--- config.mk ---
export PLATFORM = asap7
export DESIGN_NAME = shift_divider_ctrl
export DESIGN_NICKNAME = d
export VERILOG_FILES = /design/src/rtl/div_pkg.sv /design/src/rtl/iter_counter.sv /design/src/rtl/shift_divider_ctrl.sv
export SDC_FILE = /design/constraint.sdc
export NUM_CORES = 1
export LEC_CHECK = 0
export ABC_AREA = 1
export ABC_CLOCK_PERIOD_IN_PS = 455
export BUFFER_PORTS_ARGS = -buffer_cell BUFx2_ASAP7_75t_R
export CORE_MARGIN = 1
export CORE_UTILIZATION = 40
export CORNER = TC
export DETAILED_ROUTE_END_ITERATION = 10
export GPL_ROUTABILITY_DRIVEN = 0
export PLACE_DENSITY = 0.69
export SYNTH_ARGS = -nofsm -noshare
export SYNTH_HDL_FRONTEND = slang
export SYNTH_SLANG_ARGS = --single-unit
--- constraint.sdc ---
# times in ps, capacitances in fF
create_clock -name clk -period 455 [get_ports clk]
set_input_delay 22.75 -clock clk [delete_from_list [all_inputs] [get_ports clk]]
set_output_delay 22.75 -clock clk [all_outputs]
set_load 2 [all_outputs]
--- src/rtl/div_pkg.sv ---
// Shared types and constants for the shift-subtract divider controller.
package div_pkg;

  typedef enum logic [2:0] {
    IDLE  = 3'd0,
    LOAD  = 3'd1,
    CHECK = 3'd2,
    ITER  = 3'd3,
    DONE  = 3'd4
  } div_state_e;

  localparam int DIV_N = 11;

endpackage

--- src/rtl/iter_counter.sv ---
// Iteration counter for the divider: synchronous clear, enable, and a
// terminal-count flag when the count reaches N-1.
module iter_counter #(
  parameter int N  = 11,
  parameter int CW = $clog2(N)
) (
  input  logic          clk,
  input  logic          clr,
  input  logic          en,
  output logic [CW-1:0] cnt,
  output logic          tc
);

  // Count register: clear wins over enable.
  always_ff @(posedge clk) begin
    if (clr) begin
      cnt <= {CW{1'b0}};
    end else if (en) begin
      cnt <= cnt + {{(CW-1){1'b0}}, 1'b1};
    end else begin
      cnt <= cnt;
    end
  end

  assign tc = (cnt == CW'(N - 1));

endmodule

--- src/rtl/shift_divider_ctrl.sv ---
// Controller FSM for an N-bit restoring shift-subtract divider; resolves one
// quotient bit per clock and returns a start/busy/done/err handshake.
module shift_divider_ctrl
  import div_pkg::*;
#(
  parameter int N  = DIV_N,
  parameter int CW = $clog2(N)
) (
  input  logic clk,
  input  logic clr,
  input  logic start,
  input  logic ge,
  input  logic b_zero,
  output logic sclr_a,
  output logic ld_q,
  output logic ld_b,
  output logic ld_a,
  output logic sh_a,
  output logic sh_q,
  output logic q_ser,
  output logic busy,
  output logic done,
  output logic err
);

  div_state_e    state_r;
  div_state_e    state_next_s;
  logic          err_r;
  logic          err_next_s;
  logic          cnt_clr_s;
  logic          cnt_en_s;
  logic [CW-1:0] cnt_s;
  logic          cnt_tc_s;

  iter_counter #(.N(N), .CW(CW)) u_cnt (
    .clk (clk),
    .clr (cnt_clr_s),
    .en  (cnt_en_s),
    .cnt (cnt_s),
    .tc  (cnt_tc_s)
  );

  // State and error-flag registers.
  always_ff @(posedge clk) begin
    if (clr) begin
      state_r <= IDLE;
      err_r   <= 1'b0;
    end else begin
      state_r <= state_next_s;
      err_r   <= err_next_s;
    end
  end

  // Next-state and strobe decode; clr forces every strobe low in its own cycle.
  always_comb begin
    state_next_s = state_r;
    err_next_s   = err_r;
    cnt_clr_s    = 1'b0;
    cnt_en_s     = 1'b0;
    sclr_a       = 1'b0;
    ld_q         = 1'b0;
    ld_b         = 1'b0;
    ld_a         = 1'b0;
    sh_a         = 1'b0;
    sh_q         = 1'b0;
    q_ser        = 1'b0;
    busy         = 1'b0;
    done         = 1'b0;
    if (clr) begin
      state_next_s = IDLE;
      err_next_s   = 1'b0;
      cnt_clr_s    = 1'b1;
    end else begin
      case (state_r)
        IDLE: begin
          if (start) begin
            state_next_s = LOAD;
            err_next_s   = 1'b0;
          end else begin
            state_next_s = IDLE;
          end
        end
        LOAD: begin
          busy         = 1'b1;
          sclr_a       = 1'b1;
          ld_q         = 1'b1;
          ld_b         = 1'b1;
          state_next_s = CHECK;
        end
        CHECK: begin
          busy      = 1'b1;
          cnt_clr_s = 1'b1;
          if (b_zero) begin
            err_next_s   = 1'b1;
            state_next_s = DONE;
          end else begin
            state_next_s = ITER;
          end
        end
        ITER: begin
          busy     = 1'b1;
          sh_q     = 1'b1;
          cnt_en_s = 1'b1;
          // Restore by keeping the shifted A, or commit the difference.
          if (ge) begin
            ld_a  = 1'b1;
            q_ser = 1'b1;
          end else begin
            sh_a  = 1'b1;
          end
          if (cnt_tc_s) begin
            state_next_s = DONE;
          end else begin
            state_next_s = ITER;
          end
        end
        DONE: begin
          done         = 1'b1;
          state_next_s = IDLE;
        end
        default: begin
          state_next_s = IDLE;
        end
      endcase
    end
  end

  assign err = err_r;

endmodule

# Yosys cells after proc, flatten, opt, wreduce, memory -nomap -nowiden
# Index checks and enable logic that the tools add are counted.
# totals
output_inout_bits	10
wordCells	38
ram_bits	0
n_memories	0
input_bits	5
rom_bits	0
latch_bits	0
regBits	8
# op_classes
bitwise_logic	0
eq_ne	7
shifts	0
n_reduce_logical	4
magnitude_cmp	0
mul	0
n_addsub	1
n_div	0
mux	23
# ops
cell	count
$mux W1	19
$pmux W3 S4	1
$eq A3 B2 Y1 const B	2
$mux W3	2
$add A4 B1 Y4 const B	1
$eq A4 B4 Y1 const B	1
$ne A2 B2 Y1 const B	2
$eq A3 B1 Y1 const B	1
$eq A3 B3 Y1 const B	1
$logic_not A3 Y1	1
$reduce_and A3 Y1	1
$reduce_or A3 Y1	1
$pmux W1 S2	1
$reduce_bool A2 Y1	1

# Depth between registers and ports, before layout
# Gate-level depths: netlist of the first run.
# logic_depth
depth_word	4
depth_mapped	6
ltp_nobuf	6

# Hierarchy
# A second synthesis of the first run with hierarchy kept.
# hier_totals
cells_unflattened	63
hier_area_um2	7.582
# modules_own_cells
mod	cells_each	instances	seq_area_each_um2	area_each_um2
shift_divider_ctrl	40	1	1.166	4.461
iter_counter	23	1	1.166	3.120

# Worst setup path after synthesis of the first run
# No wires, ideal clock.
# synth_path
kind	register -> output
from	register state_r[1]
to	output port q_ser
stages_incl_launch_ff	6
n_path_buf	1
required_time_ps	432.2
arrival_ps	185.0
setup_slack_ps	247.3
path_cell_list	DFFHQNx1 INVx4 NAND2x2 NOR2x2 AND3x1 BUFx2
# synth_via
elab_chain_len	3
# synth_rtl
item	line	source
start, declared	shift_divider_ctrl.sv:26	div_state_e state_r;
start signal, assigned	shift_divider_ctrl.sv:49	state_r <= state_next_s;
$eq A3 B2 Y1	n/a	
$mux W1 (2 in a row)	n/a	
end, declared	shift_divider_ctrl.sv:20	output logic q_ser,
# Every way passes these cells.

# Worst setup path after layout of the first run
# layout_path
from	register state_r[1]
to	output port ld_a
# layout_via
elab_chain_len	3
# layout_rtl
item	line	source
$eq A3 B2 Y1	shift_divider_ctrl.sv:74	case (state_r)
$mux W1	shift_divider_ctrl.sv:74	
$mux W1	shift_divider_ctrl.sv:69	if (clr) begin
end, declared	shift_divider_ctrl.sv:17	output logic ld_a,
# Every way passes these cells.

==> results of run 1 <==
==> metrics by stage <==
stage / utilization, % / instances / hold slack (ps)
CTS: 51.8 / 115 / 20.9
global route: 51.8 / 115 / 20.4
finish: 51.8 / 115 / 21.8
detailed placement: 50.6 / 112 / 53.2
global placement: 50.6 / 112 / 52.8
floorplan: - / 70 / 32.0
==> layer usage <==
layer / routed length [um] / vias to the layer above / track usage, % / part of all wire [%]
M1: - / 244 / - / -
M2: 54 / 278 / 8.36 / 44
M3: 54 / 29 / 6.89 / 44
M4: 10 / 9 / 2.10 / 8.1
M5: 5 / 0 / 2.36 / 4.0
M6: 0 / 0 / 0 / 0
M7: 0 / - / 0 / 0
==> Yosys cell counts, drive strengths merged <==
library cell / n / area [um2]
AND2: 1 / 0.0875
AND3: 3 / 0.262
AND4: 2 / 0.204
AO21: 6 / 0.525
AOI21: 7 / 0.816
BUF: 4 / 0.335
DFFHQN: 8 / 2.33
INV: 12 / 0.612
NAND2: 14 / 1.28
NOR2: 6 / 0.583
NOR3: 1 / 0.292
OAI21: 2 / 0.233
OR3: 2 / 0.175
XOR2: 2 / 0.321
==> tightest hold or removal path, stage by stage <==
cell and delay [ps]:
BUFx2 22, AO21x1 19, AOI21x1 8
==> cell families after synthesis <==
kind of cell | Yosys count
AO/OA/AOI/OAI | 15
XOR/XNOR | 2
buffers and inverters | 16
flip-flops | 8
AND/OR/NAND/NOR | 29
==> worst paths after layout <==
kind	startpoint	end	cells past startpoint
worst max register to register	state_r[1]	u_cnt.cnt[2]	5
worst max-delay path	state_r[1]	ld_a	5
worst min-delay path	clr	err	3
worst min register to register	err	err	1
==> state kept, by name, indices dropped and copies added, names as in the netlist <==
signal / cells
err: 1
u_cnt.cnt: 4
state_r: 3
==> power breakdown <==
part	leakage [nW]	switching [mW]	total, mW	internal, mW
clock network	0.205	0.00656	0.0133	0.00673
registers	1.76	0.00251	0.0251	0.0226
logic	6.35	0.00698	0.0117	0.00467
==> cell type report <==
| class | instances | area (um2) | area share (%) |
|---|---|---|---|
| Inverter | 12 | 0.612 | 6.19 |
| Multi-Input combinational cell | 46 | 4.78 | 48.3 |
| Clock buffer | 3 | 0.219 | 2.21 |
| Sequential cell | 8 | 2.33 | 23.6 |
| Timing Repair Buffer | 14 | 1.02 | 10.3 |
| Tap cell | 32 | 0.933 | 9.43 |
==> impl_metrics.tcl, run 1 <==
set metrics [dict create \
    commonest_non_fill_non_tap_cells_in_the_layout "BUFx2, NAND2x1, INVx1" \
    synth-simple-area-share_pct 35.8 \
    max_cap_viols 0 \
    drt_drc_violations_left 0 \
    critical_path.top_delay_family "flip-flops" \
    mostFrequentLayoutCell "BUFx2" \
    hp-class "input pin to flip-flop" \
    worst-r2r-setup-slack_ps 258 \
    initial_core_utilization_pct 42.2 \
    timing.setup.critical_path_class "flip-flop to output port" \
    synth_area_um2 8.06 \
    post-cts-setup-buffer-count 0 \
    detailedRoute.firstIterationViolations 34 \
    slowest_stage "DFFHQNx1" \
    source_to_sink_clock_delay_at_the_later_pin_of_the_worst_skew_pair_ps 37 \
    fin_worst_skew_ps 1.79 \
    syn_to_final_growth_pct 22.8 \
    placement.setup.worst_slack_ps 249 \
    route.vias.total 560 \
    p_leak_nw 8.32 \
    irDropWorstVdd_uv 916 \
    area_enclosed_by_the_die_boundary_um2 42.1 \
    crit_path_start_kind "flip-flop" \
    floorplan.die.width_um 6.49 \
    post_route_cells_drive_above_1_share_pct 31.3 \
    num_rows 16 \
    min_period_over_period_pct 54.6 \
    postCtsHoldBufs 0 \
    syn_area_per_cell_um2 0.115 \
    grt_pass1_wl_um 210 \
    combinational_family_with_the_most_area_after_synthesis "simple AND/OR/NAND/NOR gates" \
    cts_buffers 3 \
    setup_viol 0 \
    fillerInstances 114 \
    maxSlewHeadroom_pct 70.2 \
    grt_setup_unrepaired "no" \
    worst_setup_path_end_kind "output port" \
    worst-slew-pin-transition_ps 95.2 \
    post_cts.resized_instances 0 \
    grt_pass1_vias 556 \
    p_per_area_mw_per_mm2 5050 \
    synth_compound_gate_area_share_pct 19.5 \
    syn_inst 70 \
    dp_hpwl_um 107 \
    stdcell_area_um2 9.90 \
    timing.critical_path.buf_inv 2 \
    worst-endpoint-arrival_ps 226 \
    timing_max_transition_violations_final 0 \
    drt_first_pass_iters 2 \
    clk_path_buf_depth 2 \
    crit_path_cell_trace "INVx4, NAND2x2, NOR2x2, AND3x1, BUFx2" \
    finalCriticalPeriod_ps 249 \
    max_stage_delay_ps 74 \
    routed_via_density 4.87 \
    core_region_area_um2 19.1 \
    route.final.wire_length_um 124 \
    largest_net_degree_at_the_start_of_global_routing 10 \
    number_of_unique_standard_cell_types_used_by_synthesis 20 \
    route.antenna.remaining_nets 0 \
    critical_path_required_ps 432 \
    report.final.hold_viol_count 0 \
    synth_warnings 1 \
    critical_path.max_fanout 7 \
    cts-htree-levels 1 \
    fin_setup_tns_ps 0 \
    synth.net_count 75 \
    top_level_ports 15 \
    clkSinkCount 8 \
    max_clock_freq_mhz 4020 \
    n_antenna_cell 0 \
    run_status "finished, final reports clean" \
    cts_tree "done" \
    xor_xnor_fraction_of_synth_area_pct 3.98 \
    clkTransAtPathRegs_ps 15 \
    fp.dieH_um 6.49 \
    gr-usage-all-layers_pct 3.96 \
    yosysSeqAreaShare_pct 28.9 \
    post_route_total_power_mw 0.0500 \
    yosys_register_bits 8 \
    ctsRootBufferMaster "BUFx2" \
    io_buffers 14 \
    grt-ovfl-total 0 \
    setup_ws_ps 206 \
    nets 90 \
    wl_per_cell_um 1.08 \
    detailed_place.area_um2 9.68 \
    yosys.area_share.adder_pct 0 \
]
(Power assumes the default switching activity.)
==> inputs of run 2 (changes only) <==
Settings changed: ABC_CLOCK_PERIOD_IN_PS 455 to 200, PLACE_DENSITY 0.69 to 0.71.
Clock period 455 ps to 200 ps, I/O delays scaled along.
==> run 2 against run 1 <==
Effect of this change: the flow now finishes with violations (setup timing); sequential power up 110%; via count up 21%; worst setup slack lost 220 ps; flip-flop and latch count is the same; non-clock buffer count rose by 14; global-route usage grew 0.70 points; sequential share of layout area decreased by 3.4 points; critical path type unchanged; critical endpoint is now done; highest routed layer unchanged.
==> impl_metrics.tcl, run 2 (synthesis gave the netlist of run 1 again) <==
set metrics [dict create \
    detailedRoute.firstIterationViolations 0 \
    seqPwrFrac_pct 40.0 \
    failed_checks "setup timing" \
    hp-class "input pin to flip-flop" \
    crit_path_cell_trace "BUFx3, INVx2, AND4x1, BUFx2" \
    irDropWorstVdd_uv 3950 \
    post_route_total_power_mw 0.135 \
    worst-endpoint-arrival_ps 200 \
    max_clock_freq_mhz 4750 \
    critical_path_required_ps 190 \
    grt_pass1_wl_um 248 \
    report.final.hold_viol_count 0 \
    sw_frac_of_total_pct 32.0 \
    worst_setup_path_end_kind "output port" \
    ctsRootBufferMaster "BUFx2" \
    cts-htree-levels 1 \
    critical_path_cell_count 4 \
    fin_setup_tns_ps -49.4 \
    floorplan.die.width_um 6.49 \
    crit_path_start_kind "flip-flop" \
    timing.setup.critical_path_class "flip-flop to output port" \
    clkSinkCount 8 \
    largest_net_degree_at_the_start_of_global_routing 9 \
    pint_mw 0.0914 \
    post_route_cells_drive_above_1_share_pct 47.4 \
    cts_tree "done" \
    cts_buffers 3 \
    grt_pass1_vias 620 \
    p_per_area_mw_per_mm2 11500 \
    whs_ps 10.3 \
    max_flop_register "u_cnt.cnt" \
    postCtsHoldBufs 0 \
    power.combinational.fraction_pct 36.0 \
    max_stage_delay_ps 73 \
    clkTransAtPathRegs_ps 16 \
    critical_path.top_delay_family "flip-flops" \
    routed_via_density 5.27 \
    run_status "finished with violations" \
    nets 104 \
    timing.critical_path.buf_inv 3 \
    route.antenna.remaining_nets 0 \
    maxSlewHeadroom_pct 85.4 \
    route.final.wire_length_um 153 \
    syn_to_final_growth_pct 44.5 \
    area_enclosed_by_the_die_boundary_um2 42.1 \
    wl_per_cell_um 1.19 \
    dp_hpwl_um 112 \
    top_level_ports 15 \
    fp.dieH_um 6.49 \
    setup_ws_ps -10.4 \
    multiInputGateArea_um2 4.91 \
    core_region_area_um2 19.1 \
    p_sw_mw 0.0431 \
    grt-ovfl-total 0 \
    n_antenna_cell 0 \
    fillerInstances 99 \
    num_rows 16 \
    flip_flop_count_of_the_largest_register_all_copies_and_words_added 4 \
    drt_drc_violations_left 0 \
    route.vias.total 680 \
    io_buffers 14 \
    p_leak_nw 12.0 \
    min_period_over_period_pct 105 \
    critical_path.max_fanout 3 \
    worst_r2r_path_cells 7 \
    gr-usage-all-layers_pct 4.66 \
    whs_path_depth 3 \
    slowest_stage "DFFHQNx2" \
    drt_first_pass_iters 1 \
    mostFrequentLayoutCell "BUFx3" \
    source_to_sink_clock_delay_at_the_later_pin_of_the_worst_skew_pair_ps 38 \
    setup_viol 9 \
    finalCriticalPeriod_ps 210 \
    initial_core_utilization_pct 42.2 \
    timing_max_transition_violations_final 0 \
    commonest_non_fill_non_tap_cells_in_the_layout "BUFx3, NAND2x1, BUFx2" \
    clk_path_buf_depth 2 \
    max_cap_viols 0 \
    placement.setup.worst_slack_ps 8.83 \
    layout.area.seq_um2 2.35 \
    clock_power_share_pct 24.1 \
    grt_setup_unrepaired "yes" \
    final_util_pct 60.9 \
    worst-slew-pin-transition_ps 46.6 \
    fin_worst_skew_ps 2.34 \
]
-- run 2: worst paths after layout --
kind,from,endpoint,slack (ps)
worst min register to register,err,err,54
worst max register to register,state_r[1],state_r[1],8
worst min-delay path,clr,err,10
worst max-delay path,state_r[2],done,-10
-- run 2: final cells by class --
class / count / area share, %
Clock buffer: 3 / 1.88
Inverter: 12 / 5.51
Multi-Input combinational cell: 46 / 42.2
Sequential cell: 8 / 20.2
Tap cell: 32 / 8.01
Timing Repair Buffer: 28 / 22.3
-- run 2: per-layer routing --
| metal | up-vias | track usage [%] | wire length [um] |
|---|---|---|---|
| M1 | 272 | - | - |
| M2 | 356 | 10.2 | 62 |
| M3 | 39 | 7.81 | 66 |
| M4 | 13 | 2.10 | 12 |
| M5 | 0 | 3.18 | 12 |
| M6 | 0 | 0 | 0 |
| M7 | - | 0 | 0 |
-- run 2: power groups by stage --
stage               Sequential, mW  Clock, mW  Combinational, mW
floorplan                   0.0556          0             0.0251
global placement            0.0553          0             0.0346
detailed placement          0.0554          0             0.0347
CTS                         0.0537     0.0321             0.0394
global route                0.0538     0.0350             0.0501
finish                      0.0538     0.0324             0.0484
-- run 2: worst register-to-register path, delay by kind of cell, from the launching register on --
kind,cells,stage delay [ps]
AOI/OAI and AO/OA,1,15
DFF,1,65
and+or+nand+nor,4,53
buffers and inverters,2,48
-- run 2: repair_timing --
action,4_1_cts,5_1_grt
pin swaps,6,4
setup buffers,4,5
resized for setup,10,7
hold endpoints to repair,0,0
cloned,0,0
setup endpoints to repair,8,13
-- run 2: metrics by stage --
step,instances,cell area [um2]
2_1_floorplan,70,8.06
3_3_place_gp,117,10.1
3_5_place_dp,117,10.1
4_1_cts,124,10.9
5_1_grt,129,11.6
6_report,129,11.6
==> inputs of run 3 (changes only) <==
Settings changed: ABC_CLOCK_PERIOD_IN_PS 200 to 170, GPL_TIMING_DRIVEN set to 0.
Clock period 200 ps to 170 ps, I/O delays scaled along.
==> run 3 against run 2 <==
Effect of this change: register-to-register slack got worse by 48 ps; critical path depth increased by 1; cell count increased by 6.2%; routed wire length increased by 18%; the run still ends with setup timing unresolved; highest routed layer unchanged; cell area increased by 12%; non-clock buffer count increased by 7; clock skew increased by 0.40 ps; critical path type unchanged.
==> impl_metrics.tcl, run 3 (synthesis gave the netlist of run 1 again) <==
set metrics [dict create \
    max_clock_freq_mhz 4490 \
    worst-slew-pin-transition_ps 64.0 \
    largest_net_degree_at_the_start_of_global_routing 10 \
    critical_path_required_ps 162 \
    clkTransAtPathRegs_ps 18 \
    area_enclosed_by_the_die_boundary_um2 42.1 \
    placement.setup.worst_slack_ps -38.1 \
    worst_setup_path_end_kind "output port" \
    wl_per_cell_um 1.31 \
    worst-r2r-setup-slack_ps -40 \
    source_to_sink_clock_delay_at_the_later_pin_of_the_worst_skew_pair_ps 39 \
    route.antenna.remaining_nets 0 \
    crit_path_start_kind "flip-flop" \
    dp_hpwl_um 110 \
    whs_path_depth 3 \
    report.final.hold_viol_count 0 \
    p_per_area_mw_per_mm2 13000 \
    worst_r2r_path_cells 8 \
    cts-htree-levels 1 \
    timing_max_transition_violations_final 0 \
    num_rows 16 \
    flip_flop_count_of_the_largest_register_all_copies_and_words_added 4 \
    hp-class "input pin to flip-flop" \
    timing.setup.critical_path_class "flip-flop to output port" \
    post_route_total_power_mw 0.170 \
    setup_ws_ps -52.8 \
    crit_path_start "state_r[2]" \
    max_cap_viols 0 \
    floorplan.die.width_um 6.49 \
    post_route_cells_drive_above_1_share_pct 55.2 \
    commonest_non_fill_non_tap_cells_in_the_layout "BUFx3, BUFx6f, BUFx2" \
    grt_pass1_wl_um 292 \
    route.vias.total 675 \
    cts_buffers 3 \
    cts_tree "done" \
    max_flop_register "u_cnt.cnt" \
    top_level_ports 15 \
    clk_path_buf_depth 2 \
    grt_pass1_vias 688 \
    run_status "finished with violations" \
    fp.dieH_um 6.49 \
    ctsRootBufferMaster "BUFx2" \
    n_antenna_cell 0 \
    io_buffers 14 \
    setup_viol 17 \
    route.final.wire_length_um 180 \
    syn_to_final_growth_pct 61.8 \
    gr-usage-all-layers_pct 5.43 \
    endpoint "q_ser" \
    detailedRoute.firstIterationViolations 3 \
    mostFrequentLayoutCell "BUFx3" \
    critical_path.max_fanout 4 \
    core_region_area_um2 19.1 \
    failed_checks "setup timing" \
    routed_via_density 4.93 \
    fin_worst_skew_ps 2.74 \
    maxSlewHeadroom_pct 80.0 \
    finalCriticalPeriod_ps 223 \
    r2r_start "state_r[1]" \
    initial_core_utilization_pct 42.2 \
    worst-endpoint-arrival_ps 214 \
    grt-ovfl-total 0 \
    clkSinkCount 8 \
    grt_setup_unrepaired "yes" \
    drt_drc_violations_left 0 \
    irDropWorstVdd_uv 4460 \
    crit-reg2reg-capture "u_cnt.cnt[3]" \
    p_leak_nw 15.0 \
    drt_first_pass_iters 2 \
    min_period_over_period_pct 131 \
    nets 111 \
]
==> run 3: cell count changes in the layout (fill, tap and decap cells not counted), sizes merged <==
cell  change
BUF       +8
==> run 3: layout make-up <==
| class | instances | area, um2 |
|---|---|---|
| multi-input combinational | 46 | 5.19 |
| tap | 32 | 0.933 |
| buffer | 4 | 0.467 |
| fill | 95 | 6.08 |
| clock buffer | 4 | 0.292 |
| timing repair buffer | 31 | 3.15 |
| sequential | 8 | 2.36 |
| inverter | 12 | 0.656 |
==> run 3: how the worst min path moves through the flow <==
| stage | from | to |
|---|---|---|
| 2_1_floorplan | clr | err |
| 3_3_place_gp | clr | err |
| 3_5_place_dp | clr | err |
| 4_1_cts | clr | err |
| 5_1_grt | clr | err |
| 6_report | clr | err |
==> run 3: routing by layer <==
layer	wire length (um)	up-vias	share of wire, %	global-route usage (%)
M1	-	287	-	-
M2	69	343	38	11.1
M3	84	33	47	10.6
M4	15	12	8.3	2.50
M5	10	0	5.6	2.46
M6	0	0	0	0
M7	0	-	0	0
==> run 3: where the power goes <==
group	switching [mW]	internal, mW	leakage (nW)	total [mW]
sequential	0.00279	0.0606	1.87	0.0634
combinational	0.0300	0.0322	12.9	0.0622
clock	0.0203	0.0237	0.273	0.0440
==> run 3: through the flow <==
stage | utilization [%] | std cells | setup TNS, ps | cell area [um2] | hold slack (ps)
floorplan | - | 70 | -92.0 | 8.22 | 17.7
global placement | 53.2 | 116 | -264 | 10.2 | 49.0
detailed placement | 53.2 | 116 | -267 | 10.2 | 49.1
CTS | 64.4 | 133 | -512 | 12.3 | 5.34
global route | 68.2 | 137 | -724 | 13.0 | 6.84
finish | 68.2 | 137 | -629 | 13.0 | 8.51
==> run 3: worst max-delay path, cell delays in order (launching register included) <==
cell      delay [ps]
DFFHQNx2          75
NAND2x2           23
NOR2x2            17
AND3x4            27
BUFx6f            17
BUFx6f            16
==> run 3: what timing repair did <==
item / CTS / global route
gates resized for setup: 23 / 9
pin swaps: 9 / 9
setup buffers: 13 / 5
hold buffers: 0 / 0
setup endpoints to repair: 17 / 17
